`src/rtl/io_beacon_pkg.sv`:
```
// Shared types and constants for the multi-channel pin-identification beacon.
package io_beacon_pkg;

    typedef enum logic [1:0] {
        MODE_IDLE   = 2'd0,
        MODE_UART   = 2'd1,
        MODE_TOGGLE = 2'd2,
        MODE_WALK   = 2'd3
    } mode_e;

    typedef enum logic [1:0] {
        S_IDLE  = 2'd0,
        S_START = 2'd1,
        S_DATA  = 2'd2,
        S_STOP  = 2'd3
    } seq_state_e;

    localparam logic [7:0] CHAR_CR    = 8'h0D;
    localparam logic [7:0] CHAR_LF    = 8'h0A;
    localparam int         FRAME_BITS = 10;

    function automatic int baud_div_calc(input int clk_hz, input int rate);
        return (clk_hz + rate / 2) / rate;
    endfunction

endpackage

```
`src/rtl/beacon_timer.sv`:
```
// Shared timing for the beacon: free-running send-interval tick plus a
// clearable baud counter that strobes once per bit period.
module beacon_timer #(
    parameter int BAUD_DIV = 217,
    parameter int INTERVAL = 25_000_000
) (
    input  logic clk,
    input  logic rst,
    input  logic baud_clr,
    output logic tick_i,
    output logic baud_done
);

    localparam int INT_W  = $clog2(INTERVAL);
    localparam int BAUD_W = $clog2(BAUD_DIV);

    if (BAUD_DIV < 2 || INTERVAL < 2) begin : g_param_err
        $error("beacon_timer: BAUD_DIV and INTERVAL must both be at least 2");
    end

    logic [INT_W-1:0]  int_cnt;
    logic [BAUD_W-1:0] baud_cnt;

    assign tick_i    = (int_cnt == INT_W'(INTERVAL - 1));
    assign baud_done = (baud_cnt == BAUD_W'(BAUD_DIV - 1));

    always_ff @(posedge clk or posedge rst) begin
        if (rst) begin
            int_cnt <= '0;
        end else if (tick_i) begin
            int_cnt <= '0;
        end else begin
            int_cnt <= int_cnt + INT_W'(1);
        end
    end

    // Clearing on done as well as on request gives back-to-back bit periods in S_DATA.
    always_ff @(posedge clk or posedge rst) begin
        if (rst) begin
            baud_cnt <= '0;
        end else if (baud_clr || baud_done) begin
            baud_cnt <= '0;
        end else begin
            baud_cnt <= baud_cnt + BAUD_W'(1);
        end
    end

endmodule

```
`src/rtl/io_beacon_array.sv`:
```
// Multi-channel pin-identification beacon: one shared sequencer sends each
// pin's own name + CR LF as 8N1 UART, or drives idle / toggle / walking-zero.
//
//   state   | meaning
//   S_IDLE  | between frames; interval tick latches mode and runs tick action
//   S_START | start bit (line 0) for the current character
//   S_DATA  | 8 data bits, LSB first
//   S_STOP  | stop bit (line 1); then next character or back to S_IDLE
module io_beacon_array
    import io_beacon_pkg::*;
#(
    parameter int N_CH        = 147,
    parameter int NAME_LEN    = 4,
    parameter logic [N_CH*NAME_LEN*8-1:0] PIN_NAMES = {(N_CH*NAME_LEN){8'h20}},
    parameter int CLK_FRE_HZ  = 25_000_000,
    parameter int UART_RATE   = 115200,
    parameter int SEND_FRE_HZ = 1
) (
    input  logic                     clk,
    input  logic                     rst,
    input  logic [1:0]               mode,
    input  logic [N_CH-1:0]          ch_en,
    output logic [N_CH-1:0]          tx,
    output logic                     busy,
    output logic                     frame_done,
    output logic [$clog2(N_CH)-1:0]  walk_idx
);

    localparam int BAUD_DIV = baud_div_calc(CLK_FRE_HZ, UART_RATE);
    localparam int INTERVAL = CLK_FRE_HZ / SEND_FRE_HZ;
    localparam int CIDX_W   = $clog2(NAME_LEN + 2);
    localparam int WIDX_W   = $clog2(N_CH);

    seq_state_e           state, state_n;
    mode_e                mode_q, mode_n;
    logic [CIDX_W-1:0]    char_idx, char_idx_n;
    logic [2:0]           bit_idx, bit_idx_n;
    logic                 tog_q, tog_n;
    logic [WIDX_W-1:0]    walk_n;
    logic                 done_n;
    logic                 baud_clr;
    logic                 tick_i;
    logic                 baud_done;
    logic [N_CH-1:0]      tx_d;

    beacon_timer #(
        .BAUD_DIV (BAUD_DIV),
        .INTERVAL (INTERVAL)
    ) u_timer (
        .clk       (clk),
        .rst       (rst),
        .baud_clr  (baud_clr),
        .tick_i    (tick_i),
        .baud_done (baud_done)
    );

    always_ff @(posedge clk or posedge rst) begin
        if (rst) begin
            state      <= S_IDLE;
            mode_q     <= MODE_IDLE;
            char_idx   <= '0;
            bit_idx    <= '0;
            tog_q      <= 1'b1;
            walk_idx   <= '0;
            frame_done <= 1'b0;
        end else begin
            state      <= state_n;
            mode_q     <= mode_n;
            char_idx   <= char_idx_n;
            bit_idx    <= bit_idx_n;
            tog_q      <= tog_n;
            walk_idx   <= walk_n;
            frame_done <= done_n;
        end
    end

    always_comb begin
        state_n    = state;
        mode_n     = mode_q;
        char_idx_n = char_idx;
        bit_idx_n  = bit_idx;
        tog_n      = tog_q;
        walk_n     = walk_idx;
        done_n     = 1'b0;
        baud_clr   = 1'b0;
        case (state)
            S_IDLE: begin
                baud_clr = 1'b1;
                if (tick_i) begin
                    mode_n = mode_e'(mode);
                    case (mode_e'(mode))
                        MODE_UART: begin
                            state_n    = S_START;
                            char_idx_n = '0;
                        end
                        // Entering toggle/walk from another mode restarts the pattern.
                        MODE_TOGGLE: tog_n = (mode_q == MODE_TOGGLE) ? ~tog_q : 1'b1;
                        MODE_WALK: begin
                            if (mode_q != MODE_WALK || walk_idx == WIDX_W'(N_CH - 1)) begin
                                walk_n = '0;
                            end else begin
                                walk_n = walk_idx + WIDX_W'(1);
                            end
                        end
                        default: ;
                    endcase
                end
            end
            S_START: begin
                if (baud_done) begin
                    state_n   = S_DATA;
                    bit_idx_n = '0;
                    baud_clr  = 1'b1;
                end
            end
            S_DATA: begin
                if (baud_done) begin
                    if (bit_idx == 3'd7) begin
                        state_n  = S_STOP;
                        baud_clr = 1'b1;
                    end else begin
                        bit_idx_n = bit_idx + 3'd1;
                    end
                end
            end
            S_STOP: begin
                if (baud_done) begin
                    baud_clr = 1'b1;
                    if (char_idx == CIDX_W'(NAME_LEN + 1)) begin
                        state_n = S_IDLE;
                        done_n  = 1'b1;
                    end else begin
                        state_n    = S_START;
                        char_idx_n = char_idx + CIDX_W'(1);
                    end
                end
            end
            default: state_n = S_IDLE;
        endcase
    end

    assign busy = (state != S_IDLE);

    for (genvar i = 0; i < N_CH; i++) begin : g_ch
        logic [2**CIDX_W-1:0][7:0] fchars;
        logic                      line_bit;
        logic                      pin_val;

        // Frame character table in send order; name bytes go highest first.
        for (genvar k = 0; k < 2**CIDX_W; k++) begin : g_chr
            if (k < NAME_LEN) begin : g_name
                assign fchars[k] = PIN_NAMES[(i*NAME_LEN + NAME_LEN - 1 - k)*8 +: 8];
            end else if (k == NAME_LEN) begin : g_cr
                assign fchars[k] = CHAR_CR;
            end else if (k == NAME_LEN + 1) begin : g_lf
                assign fchars[k] = CHAR_LF;
            end else begin : g_pad
                assign fchars[k] = 8'hFF;
            end
        end

        always_comb begin
            line_bit = 1'b1;
            if (state == S_START) begin
                line_bit = 1'b0;
            end else if (state == S_DATA) begin
                line_bit = fchars[char_idx][bit_idx];
            end
            case (mode_q)
                MODE_UART:   pin_val = line_bit;
                MODE_TOGGLE: pin_val = tog_q;
                MODE_WALK:   pin_val = (walk_idx != WIDX_W'(i));
                default:     pin_val = 1'b1;
            endcase
        end

        assign tx_d[i] = ~ch_en[i] | pin_val;
    end

    always_ff @(posedge clk or posedge rst) begin
        if (rst) begin
            tx <= '1;
        end else begin
            tx <= tx_d;
        end
    end

endmodule

```
`config.mk`:
```
export PLATFORM = ihp-sg13g2
export DESIGN_NAME = io_beacon_array
export DESIGN_NICKNAME = d
export VERILOG_FILES = /design/src/rtl/io_beacon_pkg.sv /design/src/rtl/beacon_timer.sv /design/src/rtl/io_beacon_array.sv
export SDC_FILE = /design/constraint.sdc
export NUM_CORES = 1
export LEC_CHECK = 0
export ABC_AREA = 1
export ABC_CLOCK_PERIOD_IN_PS = 5870
export BUFFER_PORTS_ARGS = -buffer_cell sg13g2_buf_2
export CAP_MARGIN = 20
export CORE_MARGIN = 22
export CORE_UTILIZATION = 52
export CTS_CLUSTER_DIAMETER = 30
export DETAILED_ROUTE_END_ITERATION = 8
export PLACE_DENSITY_LB_ADDON = 0.2
export SLEW_MARGIN = 20
export SYNTH_ARGS = -nofsm -noshare
export SYNTH_HDL_FRONTEND = slang
export SYNTH_SLANG_ARGS = --single-unit
```
`constraint.sdc`:
```
create_clock -name clk -period 5.87 [get_ports clk]
set_clock_uncertainty 0.15 [all_clocks]
set_input_delay 1.174 -clock clk [delete_from_list [all_inputs] [get_ports clk]]
set_output_delay 1.174 -clock clk [all_outputs]
set_load 0.05 [all_outputs]
```
==> impl_results.md <==
- Leakage: 753 nW
- DRC Markers: 0
- Final GP Congestion: 0.584
- Post-Syn Instances: 1105
- P_int: 2.68 mW
- Hold Slack: 124 ps
- CP Max Fanout: 8
- Syn_nets: 1256
- Comb power frac: 2.2%
- PortBufs: 307
- Largest area contributor in the netlist: dfrbpq_1
- Most common flop cell mapped by yosys: dfrbpq_1
- Placed Instances: 1470
- Final HPWL from detailed placement: 35.5 mm
- Startpoint type of the worst setup path: input pin
- Total Nets Final: 1672
- Layout fillers: 1599
- Share of layout cells above drive strength 1: 24.0%
- Hold depth: 1
- Number of antenna-violating nets in the routed design: 0
- Setup violations, final: 0
- Failing checks: max-fanout violations
- DR vias/cell: 5.54
- Worst EP arrival: 2530 ps
- Yosys reg bits: 200
- H-Tree Level Count: 5
- Commonest non-fill, non-tap cells in the layout: inv_1 (351), buf_2 (307), dfrbpq_1 (200)
- Crit path time final: 2480 ps
- Die Ht: 223 um
- Layout area overhead: 28.5%
- Library cells used by synthesis: 27
- Initial core utilization: 52.6%
- CTS tree: built
- Tap Count: 0
- Routed WL: 43.3 mm
- Worst EP required: 5920 ps
- First-pass GRT wire length: 61.7 mm
- Vias: 8464
- Num ports: 308
- Largest net degree at the start of global routing: 17
- Slew Limit Headroom: 73.2%
- Commonest non-fill, non-tap cell in the layout: inv_1
- Maximum operating frequency: 403 MHz
- GRT Util Overall: 11.2%
- RSZ-0062 raised after global routing: no
- # diodes: 0
- Max-fanout violation count: 1
- Post-placement cell area: 0.0199 mm2
- Setup Fix Bufs, Post-CTS: 0
- Chip width: 223 um
- Seq pwr share: 58.9%
- Clock transition at the registers of the reported paths: 30 ps
- Pwr Density: 145 mW/mm2
- Yosys warns: 1
- Max-capacitance violation count: 0
- Psw: 436 uW
- Status: finished, violations left
- Fin Setup TNS: 0 ps
- First-iteration detailed-routing DRC count: 399
- Root Driver: buf_8
- Clock Latency Late Sink: 370 ps
- Synth area leaders: dfrbpq_1 (59%), inv_1 (11%), nor3_1 (9.6%)
- Non-filler instance count after layout: 1527
- CTS buffer count: 49
- Critical Path End Type: async pin
- Slew @ Worst Pin: 673 ps
- Period Utilization, post-route: 42.3%
- Register area share after synthesis: 58.8%
- Post-synthesis cell area: 0.0167 mm2
- Post-cts hold buffer count: 0
- Maximum clock path buffer count: 3
- Clock Power Share: 38.9%
- GRT Residual Overflow: 0
- CTS Sinks: 200
- Slew Viols, Final: 0
- Vias in the first global route: 8687
- Initial antenna violation count: 0
- Row cnt: 47
- FF-to-FF path depth: 12
- Crit Path Class: input pin to async pin
- DR WL/cell: 28.3 um
- Hold Path Class: register to register
- Area share of the largest cell type after synthesis: 58.8%
- Die area: 0.0498 mm2
- Post-cts sizing count: 0
- Peak VDD IR: 0.00451 V
- Synthesized area per cell: 15.1 um2
- Finished layout cell area: 0.0214 mm2
- Area of the core: 0.0317 mm2
- Number of iterations in the first detailed-routing pass: 4
- Final hold violation count: 0
- Switching share of power: 14.0%
==> sequential cells by signal, indices dropped and copies added (netlist names) <==
register,cells
u_timer.int_cnt,25
tx,147
u_timer.baud_cnt,8
frame_done,1
tog_q,1
bit_idx,3
char_idx,3
state,2
walk_idx,8
mode_q,2
==> layer usage <==
metal | wire length, um | GRT usage [%]
Metal2 | 22000 | 27.3
Metal3 | 19700 | 18.4
Metal4 | 1570 | 0.325
Metal5 | 0 | 0
==> synth_stat cells (7+ instances only) <==
cell	number
a21oi_1	160
inv_1	343
buf_1	54
xnor2_1	7
o21ai_1	16
nand3_1	8
nand4_1	8
nand2_1	38
dfrbpq_1	200
nor2_1	49
nor3_1	177
==> per-stage QoR <==
step / setup WS (ps) / total power [mW] / utilization [%]
after detailed placement: 3020 / 1.92 / 62.7
after CTS: 3410 / 3.12 / 67.5
after global placement: 3060 / 1.92 / 62.7
final: 3390 / 3.12 / 67.5
after global routing: 3290 / 3.18 / 67.5
after floorplan: 948 / 1.89 / -
==> critical path, cell delays in order <==
cell and delay [ps]:
buf_2 60, inv_1 150, buf_1 210, buf_1 220, buf_1 230, buf_1 250, buf_1 240
==> cell families after synthesis <==
kind of cell / after synthesis / synth area share [%]
compound gates: 181 / 9.95
buf+inv: 397 / 13.5
xor+xnor: 12 / 1.04
flops: 200 / 58.8
simple gates: 315 / 16.7
==> area by class of cell <==
| class | count | area [um2] | share of cell area (%) |
|---|---|---|---|
| inverter | 343 | 1870 | 8.71 |
| timing repair buffer | 419 | 3600 | 16.8 |
| multi-input combinational | 508 | 4620 | 21.5 |
| clock inverter | 8 | 43.5 | 0.203 |
| sequential | 200 | 9800 | 45.7 |
| clock buffer | 49 | 1500 | 7.02 |
==> power by group through the flow <==
stage	combinational [mW]	clock, mW	sequential, mW
2_1_floorplan	0.0226	0	1.87
3_3_place_gp	0.0691	0	1.85
5_1_grt	0.0766	1.27	1.83
6_report	0.0696	1.21	1.83
3_5_place_dp	0.0694	0	1.85
4_1_cts	0.0698	1.22	1.83
==> final timing paths <==
| check | slack, ps | to | from |
|---|---|---|---|
| max in group clk | 3440 | busy | state[0]$_DFFE_PP0P_ |
| worst max-delay path | 3390 | tx[15]$_DFF_PP1_ | rst |
| worst min register to register | 120 | u_timer.int_cnt[1]$_DFF_PP0_ | u_timer.int_cnt[1]$_DFF_PP0_ |
| min in group asynchronous | 1020 | u_timer.int_cnt[17]$_DFF_PP0_ | rst |
| worst min-delay path | 120 | u_timer.int_cnt[1]$_DFF_PP0_ | u_timer.int_cnt[1]$_DFF_PP0_ |
| worst max register to register | 3510 | u_timer.int_cnt[21]$_DFF_PP0_ | u_timer.int_cnt[0]$_DFF_PP0_ |
No activity file was read; power rests on OpenSTA's default activity.
